--- config.mk ---
export PLATFORM = ihp-sg13g2
export DESIGN_NAME = vga_timing_ctrl
export DESIGN_NICKNAME = d
export VERILOG_FILES = /design/src/rtl/vga_timing_pkg.sv /design/src/rtl/vga_axis_counter.sv /design/src/rtl/vga_timing_ctrl.sv
export SDC_FILE = /design/constraint.sdc
export NUM_CORES = 1
export LEC_CHECK = 0
export BUFFER_PORTS_ARGS = -buffer_cell sg13g2_buf_2
export CAP_MARGIN = 15
export CORE_ASPECT_RATIO = 1.75
export CORE_MARGIN = 20
export CORE_UTILIZATION = 25
export DETAILED_ROUTE_END_ITERATION = 10
export GPL_TIMING_DRIVEN = 0
export PLACE_DENSITY = 0.39
export SETUP_SLACK_MARGIN = 0.02
export SYNTH_ARGS = -nofsm -noshare
export SYNTH_HDL_FRONTEND = slang
export SYNTH_SLANG_ARGS = --single-unit
--- constraint.sdc ---
create_clock -name clk -period 2.51 [get_ports clk]
set_input_delay 0.251 -clock clk [delete_from_list [all_inputs] [get_ports clk]]
set_output_delay 0.251 -clock clk [all_outputs]
set_load 0.01 [all_outputs]
--- src/rtl/vga_timing_pkg.sv ---
// Shared VGA timing defaults, derived totals, sync-window bounds and scan state type.
// Defaults describe 640x480@60 with active-low syncs.
package vga_timing_pkg;
   localparam int H_ACTIVE_D = 640;
   localparam int H_FRONT_D  = 16;
   localparam int H_SYNC_D   = 96;
   localparam int H_BACK_D   = 48;
   localparam int V_ACTIVE_D = 480;
   localparam int V_FRONT_D  = 10;
   localparam int V_SYNC_D   = 2;
   localparam int V_BACK_D   = 33;
   localparam int CW_D       = 10;

   localparam int H_TOTAL_D = H_ACTIVE_D + H_FRONT_D + H_SYNC_D + H_BACK_D;
   localparam int V_TOTAL_D = V_ACTIVE_D + V_FRONT_D + V_SYNC_D + V_BACK_D;

   // Sync windows are half-open: [START, END).
   localparam int H_SYNC_START_D = H_ACTIVE_D + H_FRONT_D;
   localparam int H_SYNC_END_D   = H_SYNC_START_D + H_SYNC_D;
   localparam int V_SYNC_START_D = V_ACTIVE_D + V_FRONT_D;
   localparam int V_SYNC_END_D   = V_SYNC_START_D + V_SYNC_D;

   typedef enum logic {
      IDLE = 1'b0,
      SCAN = 1'b1
   } state_t;
endpackage

--- src/rtl/vga_axis_counter.sv ---
// One raster axis: wrapping position counter with sync-window and active-area flags
// registered from the next position, so the flags always line up with pos.
module vga_axis_counter #(
   parameter int CW         = 10,
   parameter int TOTAL      = 800,
   parameter int SYNC_START = 656,
   parameter int SYNC_END   = 752,
   parameter int ACTIVE     = 640
) (
   input  logic          clk,
   input  logic          reset,
   input  logic          advance,
   input  logic          clear,
   output logic [CW-1:0] pos,
   output logic          wrap,
   output logic          sync_win,
   output logic          active_win
);
   localparam logic [CW-1:0] LAST = CW'(TOTAL - 1);
   localparam logic [CW-1:0] SS   = CW'(SYNC_START);
   localparam logic [CW-1:0] SE   = CW'(SYNC_END);
   localparam logic [CW-1:0] ACT  = CW'(ACTIVE);

   logic [CW-1:0] pos_nxt;

   always_comb begin
      wrap    = advance && (pos == LAST);
      pos_nxt = pos;
      if (clear || wrap)
         pos_nxt = '0;
      else if (advance)
         pos_nxt = pos + CW'(1);
   end

   // clear also drops the flags, so they read as "outside" while the scan is idle
   always_ff @(posedge clk) begin
      if (reset) begin
         pos        <= '0;
         sync_win   <= 1'b0;
         active_win <= 1'b0;
      end else begin
         pos <= pos_nxt;
         if (clear) begin
            sync_win   <= 1'b0;
            active_win <= 1'b0;
         end else begin
            sync_win   <= (pos_nxt >= SS) && (pos_nxt < SE);
            active_win <= (pos_nxt < ACT);
         end
      end
   end
endmodule

--- src/rtl/vga_timing_ctrl.sv ---
// Raster timing sequencer: advances (x,y) on pixel ticks, produces syncs, active flag and strobes.
// Scanning starts on a tick with run=1 and only stops at the end of a complete frame.
module vga_timing_ctrl
   import vga_timing_pkg::*;
#(
   parameter int   H_ACTIVE = H_ACTIVE_D,
   parameter int   H_FRONT  = H_FRONT_D,
   parameter int   H_SYNC   = H_SYNC_D,
   parameter int   H_BACK   = H_BACK_D,
   parameter int   V_ACTIVE = V_ACTIVE_D,
   parameter int   V_FRONT  = V_FRONT_D,
   parameter int   V_SYNC   = V_SYNC_D,
   parameter int   V_BACK   = V_BACK_D,
   parameter logic SYNC_POL = 1'b0,
   parameter int   CW       = CW_D
) (
   input  logic          clk,
   input  logic          reset,
   input  logic          pix_en,
   input  logic          run,
   output logic          hsync,
   output logic          vsync,
   output logic          active,
   output logic [CW-1:0] x,
   output logic [CW-1:0] y,
   output logic          line_start,
   output logic          frame_start,
   output logic          busy
);
   localparam int H_TOTAL = H_ACTIVE + H_FRONT + H_SYNC + H_BACK;
   localparam int V_TOTAL = V_ACTIVE + V_FRONT + V_SYNC + V_BACK;

   state_t state, state_nxt;
   logic   h_adv, h_wrap, v_wrap, start, stop, clear;
   logic   h_sync_win, v_sync_win, h_act, v_act;
   logic   ls_nxt, fs_nxt;

   assign h_adv = (state == SCAN) && pix_en;
   assign start = (state == IDLE) && pix_en && run;
   // v_wrap only fires on the h_wrap tick, so it marks the last tick of the frame
   assign stop  = v_wrap && !run;
   assign clear = ((state == IDLE) && !start) || stop;

   vga_axis_counter #(
      .CW(CW), .TOTAL(H_TOTAL), .SYNC_START(H_ACTIVE + H_FRONT),
      .SYNC_END(H_ACTIVE + H_FRONT + H_SYNC), .ACTIVE(H_ACTIVE)
   ) u_h (
      .clk(clk), .reset(reset), .advance(h_adv), .clear(clear),
      .pos(x), .wrap(h_wrap), .sync_win(h_sync_win), .active_win(h_act)
   );

   vga_axis_counter #(
      .CW(CW), .TOTAL(V_TOTAL), .SYNC_START(V_ACTIVE + V_FRONT),
      .SYNC_END(V_ACTIVE + V_FRONT + V_SYNC), .ACTIVE(V_ACTIVE)
   ) u_v (
      .clk(clk), .reset(reset), .advance(h_wrap), .clear(clear),
      .pos(y), .wrap(v_wrap), .sync_win(v_sync_win), .active_win(v_act)
   );

   always_comb begin
      state_nxt = state;
      ls_nxt    = 1'b0;
      fs_nxt    = 1'b0;
      case (state)
         IDLE: if (start) begin
            state_nxt = SCAN;
            ls_nxt    = 1'b1;
            fs_nxt    = 1'b1;
         end
         SCAN: if (stop) begin
            state_nxt = IDLE;
         end else begin
            ls_nxt = h_wrap;
            fs_nxt = v_wrap;
         end
         default: state_nxt = IDLE;
      endcase
   end

   always_ff @(posedge clk) begin
      if (reset) begin
         state       <= IDLE;
         line_start  <= 1'b0;
         frame_start <= 1'b0;
      end else begin
         state       <= state_nxt;
         line_start  <= ls_nxt;
         frame_start <= fs_nxt;
      end
   end

   // Window flags are already zero outside SCAN, so these need no extra state gating.
   assign busy   = (state == SCAN);
   assign hsync  = h_sync_win ? SYNC_POL : ~SYNC_POL;
   assign vsync  = v_sync_win ? SYNC_POL : ~SYNC_POL;
   assign active = h_act & v_act;
endmodule

After elaboration in Yosys (flattened, before gate mapping)
Index checks and enable logic that the tools add are counted.
{"block": "word_totals", "regBits": 27, "wordCells": 49, "in_bits": 4, "output_inout_bits": 26}
{"block": "op_classes", "add_sub_neg": 2, "eq_ne": 2, "n_mux": 13, "bitwise_logic": 2, "n_reduce_logical": 15, "n_lt_le_gt_ge": 6}
{"cell": "2-to-1 mux 10 bit", "count": 4}
{"cell": "adder 10 x 1 -> 10 bit, second input constant", "count": 2}
{"cell": "equality test 10 bit, second input constant", "count": 2}
{"cell": "less-than comparator 10 bit, second input constant", "count": 2}
{"cell": "less-than comparator 10 x 9 -> 1 bit, second input constant", "count": 2}
{"cell": ">= comparator 10 bit, second input constant", "count": 1}
{"cell": ">= comparator 10 x 9 -> 1 bit, second input constant", "count": 1}
{"cell": "logical AND 1 bit", "count": 9}
{"cell": "2-to-1 mux 1 bit", "count": 6}
{"cell": "case mux 1 bit (2 select lines)", "count": 3}
{"cell": "logical OR 1 bit", "count": 3}
{"cell": "zero test 1 bit", "count": 2}
{"cell": "OR reduction 2 bit", "count": 1}
{"cell": "bitwise AND 1 bit", "count": 1}
{"cell": "inverter 1 bit", "count": 1}

Depth between registers and ports, before layout
Gate-level depths: netlist of the first run.
{"block": "logic_depth", "ltp_word": 10, "depth_mapped": 6, "ltp_nobuf": 5}

By module
A second synthesis of the first run with hierarchy kept.
{"block": "unflattened", "cells_unflattened": 151, "area_unflattened_um2": 2654.4}
{"module": "vga_axis_counter (u_v)", "area_each_um2": 1231.9, "n_inst": 1, "seq_area_each_um2": 587.9, "cells_per_inst": 68}
{"module": "vga_axis_counter (u_h)", "area_each_um2": 1128.6, "n_inst": 1, "seq_area_each_um2": 587.9, "cells_per_inst": 64}
{"module": "vga_timing_ctrl", "area_each_um2": 293.9, "n_inst": 1, "seq_area_each_um2": 147.0, "cells_per_inst": 19}

Least setup slack after synthesis of the first run
OpenSTA, ideal clock, no wires.
{"block": "synth_timing", "path_kind": "register -> register", "startpoint": "register state, in the netlist busy", "endpoint": "register u_v.active_win", "required_time_ns": 2.372, "setup_slack_ns": 1.307, "stages_incl_launch_ff": 7, "n_path_buf": 1, "arrival_time_ns": 1.065, "period_less_slack_ns": 1.203, "setup_ns": 0.138, "cell_sequence": "dfrbpq_1 -> and4_1 -> nand3_1 -> buf_4 -> nor4_2 -> nor3_1 -> a221oi_1"}
{"block": "synth_via", "elab_chain_cells": 9, "word_cells_on_any_way": 15, "classes_between": "order compare: 1; mux: 2; bitwise: 1; reduce/logical: 11"}
{"item": "start, declared", "line": "vga_timing_ctrl.sv:33", "text": "state_t state, state_nxt;"}
{"item": "start signal, assigned", "line": "vga_timing_ctrl.sv:86", "text": "state <= state_nxt;"}
{"item": "inverter 1 bit"}
{"item": "logical AND 1 bit (2 in a row)", "line": "vga_timing_ctrl.sv:39", "text": "assign start = (state == IDLE) && pix_en && run;"}
{"item": "zero test 1 bit", "line": "vga_timing_ctrl.sv:42", "text": "assign clear = ((state == IDLE) && !start) || stop;"}
{"item": "logical AND 1 bit", "line": "vga_timing_ctrl.sv:42"}
{"item": "logical OR 1 bit", "line": "vga_timing_ctrl.sv:42"}
{"item": "logical OR 1 bit", "line": "vga_axis_counter.sv:29", "text": "if (clear || wrap)"}
{"item": "2-to-1 mux 10 bit", "line": "vga_axis_counter.sv:29"}
{"item": "less-than comparator 10 x 9 -> 1 bit", "line": "vga_axis_counter.sv:48", "text": "active_win <= (pos_nxt < ACT);"}
{"item": "end signal, assigned", "line": "vga_axis_counter.sv:48"}
{"item": "end, declared", "line": "vga_axis_counter.sv:17", "text": "output logic active_win"}
Several ways; a longest one is shown, not always the timed one.
A chain may end at the register's enable or synchronous reset.

Final worst setup path of the first run
{"block": "layout_timing", "startpoint": "register state, in the netlist busy", "endpoint": "register u_h.pos[1]"}
{"block": "layout_via", "elab_chain_cells": 8, "word_cells_on_any_way": 13, "classes_between": "mux: 2; bitwise: 1; reduce/logical: 10"}
{"item": "inverter 1 bit"}
{"item": "logical AND 1 bit (2 in a row)", "line": "vga_timing_ctrl.sv:39"}
{"item": "zero test 1 bit", "line": "vga_timing_ctrl.sv:42"}
{"item": "logical AND 1 bit", "line": "vga_timing_ctrl.sv:42"}
{"item": "logical OR 1 bit", "line": "vga_timing_ctrl.sv:42"}
{"item": "logical OR 1 bit", "line": "vga_axis_counter.sv:29"}
{"item": "2-to-1 mux 10 bit (*)", "line": "vga_axis_counter.sv:29"}
{"item": "end signal, assigned", "line": "vga_axis_counter.sv:42", "text": "pos <= pos_nxt;"}
{"item": "end, declared", "line": "vga_axis_counter.sv:14", "text": "output logic [CW-1:0] pos,"}
Mark *: on every way between the ends. The rest lies on a longest branch, timed or not.

==> results.ini, run 1 <==
[run_status]
status = complete, no violations

[route]
viasPerCell = 5.42
wl_metal2_um = 3240
metal4_length_um = 100
drtIter0Drc = 54
drt-total-wl_um = 5450
vias = 1186
drt_drc_violations_left = 0
avgRoutedWirePerCell_um = 24.9
ant_nets = 0
drt_pass1_iterations = 4
dr_wl_metal3_um = 2120

[clocking]
cts_tree = built
clockRootBuffer = buf_4
cts_buffers = 5
path_clk_slew_ps = 50
insertion_delay_ps = 200
cts.sink_count = 27
cts_resized = 0
ctsHoldBuffers = 0
clockBufferDepth = 2
post_cts.repair.setup_buffers = 0
htree_levels = 2

[timing]
skew_ps = 5.04
worst_pin_slew_ps = 439
fmax_mhz = 590
min_period_ps = 1690
setup_tns_ps = 0
rsz0062_at_grt = false
max_slew_margin_pct = 82.5
drv_fanout = 0
finalSetupViolations = 0
hold_viol_final = 0
fin_crit_sh_pct = 67.5
maxSlewViolCount = 0

[layout]
nNetsFinal = 224
layout-drive-gt1-share_pct = 16.4
num_antenna_cells = 0
layout_commonest_cell = buf_2
final_cell_mix = buf_2 (29), dfrbpq_1 (27), tiehi (27)
fin_area_mm2 = 0.00311
area_growth_pct = 21.9

[setup_path]
start_kind = register
cp_data_required_time_ps = 2570
endpoint_kind = register
reg2reg_from = busy$_SDFF_PP0_
path_class = register to register
crit_fanout = 8
rr_endpoint = u_h.pos[1]$_SDFF_PP0_
critPathArrivalTime_ps = 1760
setup.reg_to_reg.worst_slack_ps = 820
ff2ff_path_depth = 7

[power_and_ir_drop]
p_per_area_mw_per_mm2 = 251
ir_worst_vdd_mv = 2.98
power.leakage_uw = 0.415

[die]
num_tap_cells = 0
initial_core_util_pct = 26.2
design.core.area_mm2 = 0.00975
fp.dieW_um = 116
row_count = 34
die_area_mm2 = 0.0202
io-pin-count = 30
die_h_um = 174

[hold_path]
hold_path_depth = 2
hold_end = line_start$_SDFF_PP0_
worstHoldStart = reset
hold_class = primary input to register

[placement]
port_buffers = 29
place_hpwl_um = 4430
place_area_mm2 = 0.00304
gp_congestion = 0.512

[synthesis]
avgSynthCellArea_um2 = 16.6
yosysWarnings = 1
ys_types = 27
netlist_area_mm2 = 0.00255
synth-main-ff-cell = dfrbpq_1
yosysSeqAreaShare_pct = 51.8
synth-seq-cells = 27
synthCells = 154

[grt]
grt_usage_pct = 3.92
grt_first_pass_wirelength_um = 8470
grt_pass1_vias = 1199
antenna_found_initial = 0
grt-ovfl-total = 0
grt_max_degree = 9

[run]
maxCapViolCount = 0

-- cells by family (layout without fill, tap and decap cells) --
family | Yosys count | in the layout | share of synthesized area (%)
xor gates and xnor gates | 19 | 19 | 10.8
and+or+nand+nor | 83 | 83 | 29.5
other | 1 | 27 | 0.284
buffers and inverters | 12 | 51 | 2.98
DFF | 27 | 27 | 51.8
AOI/OAI and AO/OA | 12 | 12 | 4.62
-- flip-flops by register name (all words and copies together) (netlist names) --
name and flops:
u_h.sync_win 1, line_start 1, u_h.active_win 1, u_h.pos 10, u_v.active_win 1, u_v.sync_win 1
frame_start 1, u_v.pos 10, busy 1
-- how the worst max path moves through the flow --
stage / start / to
floorplan: busy$_SDFF_PP0_ / u_v.active_win$_SDFF_PP0_
finish: busy$_SDFF_PP0_ / u_h.pos[1]$_SDFF_PP0_
detailed placement: pix_en / u_h.pos[8]$_SDFF_PP0_
global placement: pix_en / u_h.pos[8]$_SDFF_PP0_
global route: busy$_SDFF_PP0_ / u_h.pos[8]$_SDFF_PP0_
CTS: busy$_SDFF_PP0_ / u_h.pos[8]$_SDFF_PP0_
-- routing by layer --
metal | share of wire [%] | global-route usage (%)
Metal2 | 59 | 11.2
Metal3 | 39 | 5.27
Metal4 | 1.8 | 0
Metal5 | 0 | 0
-- cells in the mapped netlist, types with 4 or more instances --
master,instances,area (um^2)
dfrbpq_1,27,1320
nand4_1,5,54.4
nor4_1,9,98.0
xnor2_1,15,218
inv_1,10,54.4
nand3_1,5,45.4
xor2_1,4,58.1
o21ai_1,4,36.3
nand2_1,10,72.6
nor2_1,26,189
a21oi_1,6,54.4
nor3_1,11,99.8
nand2b_1,4,36.3
-- critical path: stages (launching register included) --
cell and delay (ps):
dfrbpq_1 190, buf_1 140, and4_1 220, nand3_1 200
buf_4 130, buf_1 160, o21ai_1 400, nor2_1 110
-- report_power, final --
part           switching, uW  internal (uW)  total, uW
logic                   18.4           7.06       25.5
clock network           94.8           75.1        170
registers               1.02            584        585
total                    114            666        781
-- metrics by stage --
stage / setup slack, ps / hold WS [ps] / total power (uW) / utilization [%] / cells
2_1_floorplan: 1310 / 304 / 608 / - / 180
3_5_place_dp: 763 / 349 / 620 / 31.1 / 213
6_report: 815 / 210 / 781 / 31.9 / 219
4_1_cts: 791 / 204 / 794 / 31.9 / 219
3_3_place_gp: 938 / 349 / 619 / 30.8 / 209
5_1_grt: 672 / 203 / 812 / 31.9 / 219
-- cell type report --
type / count / area (um^2)
clock buffers: 5 / 72.6
inverters: 10 / 54.4
plain buffers: 2 / 21.8
repair buffers: 33 / 292
fillers: 688 / 6630
flip-flops and latches: 27 / 1320
clock inverters: 1 / 5.44
tie cells: 27 / 196
multi-input cells: 114 / 1150
No activity file was read; power rests on OpenSTA's default activity.
==> inputs of run 2 (changes only) <==
==> constraint.sdc (replaced) <==
create_clock -name clk -period 1.6 [get_ports clk]
set_input_delay 0.16 -clock clk [delete_from_list [all_inputs] [get_ports clk]]
set_output_delay 0.16 -clock clk [all_outputs]
set_load 0.01 [all_outputs]
==> run 2 against run 1 <==
Against the previous run: cell count grew 2.3%; sequential share of layout area shrank 0.94 points; critical path type unchanged; via count grew 2.7%; combinational power grew 65%; die area is the same; sequential cell count is the same; sequential power grew 57%; core utilization grew 0.73 points.
==> results.ini, run 2 (synthesis results as in run 1) <==
[placement]
place_area_mm2 = 0.00304  ; unchanged
port_buffers = 29  ; unchanged
gp_congestion = 0.512  ; unchanged
place_hpwl_um = 4430  ; unchanged

[setup_path]
critPathArrivalTime_ps = 1510  ; -250 ps
start_kind = register
cp_data_required_time_ps = 1650  ; -920 ps
cp_slowest_cell = and4_2
crit_fanout = 8  ; unchanged
crit_chain = buf_2, and4_2, nand3_1, buf_4, buf_4, buf_2, nor3_1, xnor2_1, nor4_2
cpPeakStageDelay_ps = 200  ; -200 ps
endpoint_kind = register
path_class = register to register
cpLargestDelayFamily = simple AND/OR/NAND/NOR gates
critPathBufInv = 4  ; +1

[clocking]
insertion_delay_ps = 200  ; about the same
path_clk_slew_ps = 50  ; about the same
clockBufferDepth = 2  ; unchanged
cts_tree = built
cts.sink_count = 27  ; unchanged
htree_levels = 2  ; unchanged
cts_buffers = 5  ; unchanged
clockRootBuffer = buf_4
ctsHoldBuffers = 0  ; unchanged

[timing]
maxSlewViolCount = 0  ; unchanged
worst_pin_slew_ps = 301  ; -138 ps
skew_ps = 4.72  ; -0.321 ps
min_period_ps = 1460  ; -234 ps
drv_fanout = 0  ; unchanged
max_slew_margin_pct = 88.0  ; +5.5 points
worst_hold_slack_ps = 119  ; -90.8 ps
finalSetupViolations = 0  ; unchanged
fin_crit_sh_pct = 91.3  ; +24 points
rsz0062_at_grt = true
fmax_mhz = 685  ; +16%
hold_viol_final = 0  ; unchanged

[layout]
num_antenna_cells = 0  ; unchanged
fin_area_mm2 = 0.00318  ; +2.3%
fin_util_pct = 32.7  ; +0.73 points
layout_commonest_cell = buf_2
reg.largest.list = u_h.pos x10, u_v.pos x10
layout-drive-gt1-share_pct = 19.2  ; +2.8 points
fillers = 680  ; -1.2%
area_growth_pct = 24.6
nNetsFinal = 229  ; +2.2%
final_cell_mix = buf_2 (31), dfrbpq_1 (27), tiehi (27)

[power_and_ir_drop]
combPwrFrac_pct = 3.4  ; about the same
ir_worst_vdd_mv = 4.67  ; +57%
p_per_area_mw_per_mm2 = 385  ; +54%
total_power_uw = 1230  ; +57%
cellInternalPower_uw = 1050  ; +57%
pwr-share-clk_pct = 21.7  ; about the same
p_sw_uw = 179  ; +57%
power.leakage_uw = 0.413  ; -0.54%
power.share.sequential_pct = 74.8  ; about the same
p_sw_share_pct = 14.6  ; about the same

[grt]
grt-ovfl-total = 0  ; unchanged
antenna_found_initial = 0  ; unchanged
grt_pass1_vias = 1207  ; +0.67%
grt_max_degree = 9  ; unchanged
grt_first_pass_wirelength_um = 8550  ; +0.85%
grt_usage_pct = 3.95  ; +0.025 points

[die]
row_count = 34  ; unchanged
die_h_um = 174  ; unchanged
io-pin-count = 30  ; unchanged
num_tap_cells = 0  ; unchanged
design.core.area_mm2 = 0.00975  ; unchanged
die_area_mm2 = 0.0202  ; unchanged
fp.dieW_um = 116  ; unchanged
initial_core_util_pct = 26.2  ; unchanged

[hold_path]
hold_class = primary input to register

[route]
vias = 1218  ; +2.7%
drtIter0Drc = 65  ; +20%
viasPerCell = 5.44  ; +0.41%
drt_drc_violations_left = 0  ; unchanged
drt-total-wl_um = 5480  ; +0.55%
avgRoutedWirePerCell_um = 24.5  ; -1.7%
ant_nets = 0  ; unchanged
drt_pass1_iterations = 4  ; unchanged

[run_status]
status = complete, no violations

[run]
maxCapViolCount = 0  ; unchanged

## run 2: cell count changes in the layout (fill, tap and decap cells not counted), sizes merged
| cell | change |
|---|---|
| buf | +5 |
## run 2: routing by layer
layer	vias up	wire length, um	track usage, %
Metal5	-	0	0
Metal4	0	139	0
Metal3	27	2120	5.29
Metal2	528	3220	11.3
Metal1	663	-	-
## run 2: power groups by stage
stage | Sequential (uW) | Combinational [uW] | Clock, uW
6_report | 918 | 42.2 | 267
5_1_grt | 916 | 48.4 | 311
4_1_cts | 917 | 42.2 | 289
3_5_place_dp | 932 | 40.6 | 0
3_3_place_gp | 933 | 37.7 | 0
2_1_floorplan | 934 | 20.1 | 0
## run 2: area by class of cell
type | instances | area [um^2] | share of cell area (%)
clock inverters | 1 | 5.44 | 0.171
multi-input cells | 114 | 1160 | 36.6
flip-flops and latches | 27 | 1320 | 41.5
inverters | 10 | 54.4 | 1.71
plain buffers | 2 | 21.8 | 0.684
tie cells | 27 | 196 | 6.15
clock buffers | 5 | 72.6 | 2.28
repair buffers | 38 | 347 | 10.9
## run 2: worst paths after layout
| check | startpoint | to | slack (ps) | cells after the start |
|---|---|---|---|---|
| setup / recovery | busy$_SDFF_PP0_ | u_v.sync_win$_SDFF_PP0_ | 140 | 9 |
| hold / removal | reset | line_start$_SDFF_PP0_ | 120 | 2 |
| setup reg to reg | busy$_SDFF_PP0_ | u_v.sync_win$_SDFF_PP0_ | 140 | 9 |
| hold reg to reg | u_v.pos[3]$_SDFF_PP0_ | u_v.sync_win$_SDFF_PP0_ | 360 | 2 |
## run 2: metrics by stage
stage | instances | setup slack (ps) | TNS (ps)
6_report | 224 | 139 | 0
5_1_grt | 224 | 3.11 | 0
4_1_cts | 221 | 22.1 | 0
3_5_place_dp | 213 | -107 | -745
3_3_place_gp | 209 | 97.9 | 0
2_1_floorplan | 180 | 397 | 0
## run 2: timing repair
action | 4_1_cts | 5_1_grt
pin swaps | 1 | 3
gates resized for setup | 3 | 2
setup endpoints to repair | 13 | 4
endpoints found under the hold margin | 0 | 0
setup buffers | 2 | 3
==> inputs of run 3 (changes only) <==
--- a/config.mk
+++ b/config.mk
@@ -7,12 +7,11 @@
 export LEC_CHECK = 0
 export BUFFER_PORTS_ARGS = -buffer_cell sg13g2_buf_2
 export CAP_MARGIN = 15
-export CORE_ASPECT_RATIO = 1.75
 export CORE_MARGIN = 20
-export CORE_UTILIZATION = 25
+export CORE_UTILIZATION = 40
 export DETAILED_ROUTE_END_ITERATION = 10
 export GPL_TIMING_DRIVEN = 0
-export PLACE_DENSITY = 0.39
+export PLACE_DENSITY = 0.59
 export SETUP_SLACK_MARGIN = 0.02
 export SYNTH_ARGS = -nofsm -noshare
 export SYNTH_HDL_FRONTEND = slang
==> run 3 against run 2 <==
Against the previous run: sequential share of layout area grew 0.80 points; power is 1.2% lower; design area down 1.9%; combinational power shrank 6.9%; worst hold slack lost 20 ps; via count down 3.6%; cell count fell by 1.8%; fmax shrank 0.23%; first-iteration DRC count is 1.5% lower; clock skew fell by 1.3 ps; largest cell class unchanged.
==> results.ini, run 3 (synthesis results as in run 1) <==
[route]
metal4_length_um = 74  ; -47%
drt_pass1_iterations = 4  ; unchanged
viasPerCell = 5.34  ; -1.9%
vias = 1174  ; -3.6%
drt-total-wl_um = 4680  ; -15%
wl_metal2_um = 2530  ; -21%
avgRoutedWirePerCell_um = 21.3  ; -13%
dr_wl_metal3_um = 2080  ; -2.2%
ant_nets = 0  ; unchanged
drt_drc_violations_left = 0  ; unchanged
drtIter0Drc = 64  ; -1.5%

[clocking]
cts.sink_count = 27  ; unchanged
path_clk_slew_ps = 40  ; about the same
clockRootBuffer = buf_4
cts_buffers = 5  ; unchanged
cts_tree = built
htree_levels = 2  ; unchanged
insertion_delay_ps = 200  ; about the same
clockBufferDepth = 2  ; unchanged

[setup_path]
startpoint = busy$_SDFF_PP0_
critPathBufInv = 3  ; -1
worst-path-stages = 8  ; -1
cpLargestDelayFamily = simple AND/OR/NAND/NOR gates
cp_slowest_cell = and4_2
cp_data_required_time_ps = 1640  ; about the same
start_kind = register
cpPeakStageDelay_ps = 200  ; about the same
worstSetupEndpoint = u_v.sync_win$_SDFF_PP0_
crit_fanout = 8  ; unchanged
endpoint_kind = register
reg2reg_from = busy$_SDFF_PP0_
crit_chain = buf_2, and4_2, nand3_1, buf_4, buf_1, nor3_1, xnor2_1, nor4_1
setup.reg_to_reg.worst_slack_ps = 140  ; about the same
rr_endpoint = u_v.sync_win$_SDFF_PP0_
ff2ff_path_depth = 8  ; -1
critPathArrivalTime_ps = 1510  ; about the same
path_class = register to register

[timing]
hold_viol_final = 0  ; unchanged
fmax_mhz = 683  ; -0.23%
drv_fanout = 0  ; unchanged
rsz0062_at_grt = false
finalSetupViolations = 0  ; unchanged
fin_crit_sh_pct = 91.5  ; +0.21 points
max_slew_margin_pct = 83.1  ; -4.9 points
worst_hold_slack_ps = 99.1  ; -19.9 ps
min_period_ps = 1460  ; +3.30 ps
worst_pin_slew_ps = 424  ; +123 ps
maxSlewViolCount = 0  ; unchanged
skew_ps = 3.46  ; -1.26 ps
setup_tns_ps = 0  ; unchanged

[die]
num_tap_cells = 0  ; unchanged
die_area_mm2 = 0.0144  ; -29%
initial_core_util_pct = 42.4  ; +16 points
fp.dieW_um = 120  ; +3.0%
row_count = 20  ; -41%
io-pin-count = 30  ; unchanged
die_h_um = 120  ; -31%
design.core.area_mm2 = 0.00602  ; -38%

[layout]
layout_commonest_cell = buf_2
area_growth_pct = 22.3
layout-drive-gt1-share_pct = 17.3  ; -1.9 points
multi_input_area_mm2 = 0.00115  ; -1.2%
reg.largest.list = u_h.pos x10, u_v.pos x10
num_antenna_cells = 0  ; unchanged
fin_area_mm2 = 0.00312  ; -1.9%
fin_util_pct = 51.9  ; +19 points
final_cells = 220  ; -1.8%
nNetsFinal = 225  ; -1.7%
final_cell_mix = buf_2 (30), dfrbpq_1 (27), tiehi (27)
fillers = 372  ; -45%
seq_area_mm2 = 0.00132  ; unchanged

[run]
maxCapViolCount = 0  ; unchanged

[grt]
grt-ovfl-total = 0  ; unchanged
grt_max_degree = 9  ; unchanged
antenna_found_initial = 0  ; unchanged
grt_first_pass_wirelength_um = 7110  ; -17%
grt_usage_pct = 4.59  ; +0.64 points
grt_pass1_vias = 1175  ; -2.7%

[placement]
place_hpwl_um = 3770  ; -15%
dp_cells = 213  ; unchanged
gp_congestion = 0.483  ; -5.7%
port_buffers = 29  ; unchanged
place_area_mm2 = 0.00304  ; unchanged

[power_and_ir_drop]
power.leakage_uw = 0.188  ; -54%
ir_worst_vdd_mv = 3.52  ; -25%
p_per_area_mw_per_mm2 = 388  ; +0.66%

[hold_path]
worstHoldStart = reset
hold_class = primary input to register

[run_status]
status = complete, no violations

-- run 3: what timing repair did --
item                                    in CTS  in global routing
hold buffers                                 0                  0
endpoints found under the setup margin       1                  3
setup buffers                                1                  0
resized for setup                            0                  2
pin swaps                                    1                  0
-- run 3: cell type report --
type | count | area share, %
timing repair buffer | 34 | 9.64
clock inverter | 1 | 0.174
multi-input combinational | 114 | 36.8
buffer | 2 | 0.697
sequential | 27 | 42.3
inverter | 10 | 1.74
tie | 27 | 6.27
clock buffer | 5 | 2.32
-- run 3: power breakdown --
group	switching [uW]	internal, uW
sequential	1.48	918
clock	136	117
combinational	27.9	11.4
-- run 3: layer usage --
metal   share of wire, %  up-vias  track usage [%]
Metal3                44       17             7.34
Metal1                 -      656                -
Metal5                 0        -                0
Metal4               1.6        0                0
Metal2                54      501             11.6
-- run 3: worst min-delay path by stage --
stage,endpoint,slack (ps),cells past startpoint
5_1_grt,line_start$_SDFF_PP0_,90,2
6_report,line_start$_SDFF_PP0_,100,2
2_1_floorplan,line_start$_SDFF_PP0_,210,1
4_1_cts,line_start$_SDFF_PP0_,90,2
3_5_place_dp,line_start$_SDFF_PP0_,300,2
3_3_place_gp,line_start$_SDFF_PP0_,310,2
-- run 3: metrics by stage --
stage                     total power (uW)  setup WS, ps
after floorplan                        954           397
after global placement                 968           150
after detailed placement               970         -1.24
after CTS                             1220          65.6
after global routing                  1250          40.4
final                                 1210           136
-- run 3: worst register-to-register path: stages (launching register included) --
cell and delay [ps]:
dfrbpq_1 190, buf_2 110, and4_2 200, nand3_1 110
buf_4 110, buf_1 140, nor3_1 150, xnor2_1 130
nor4_1 160
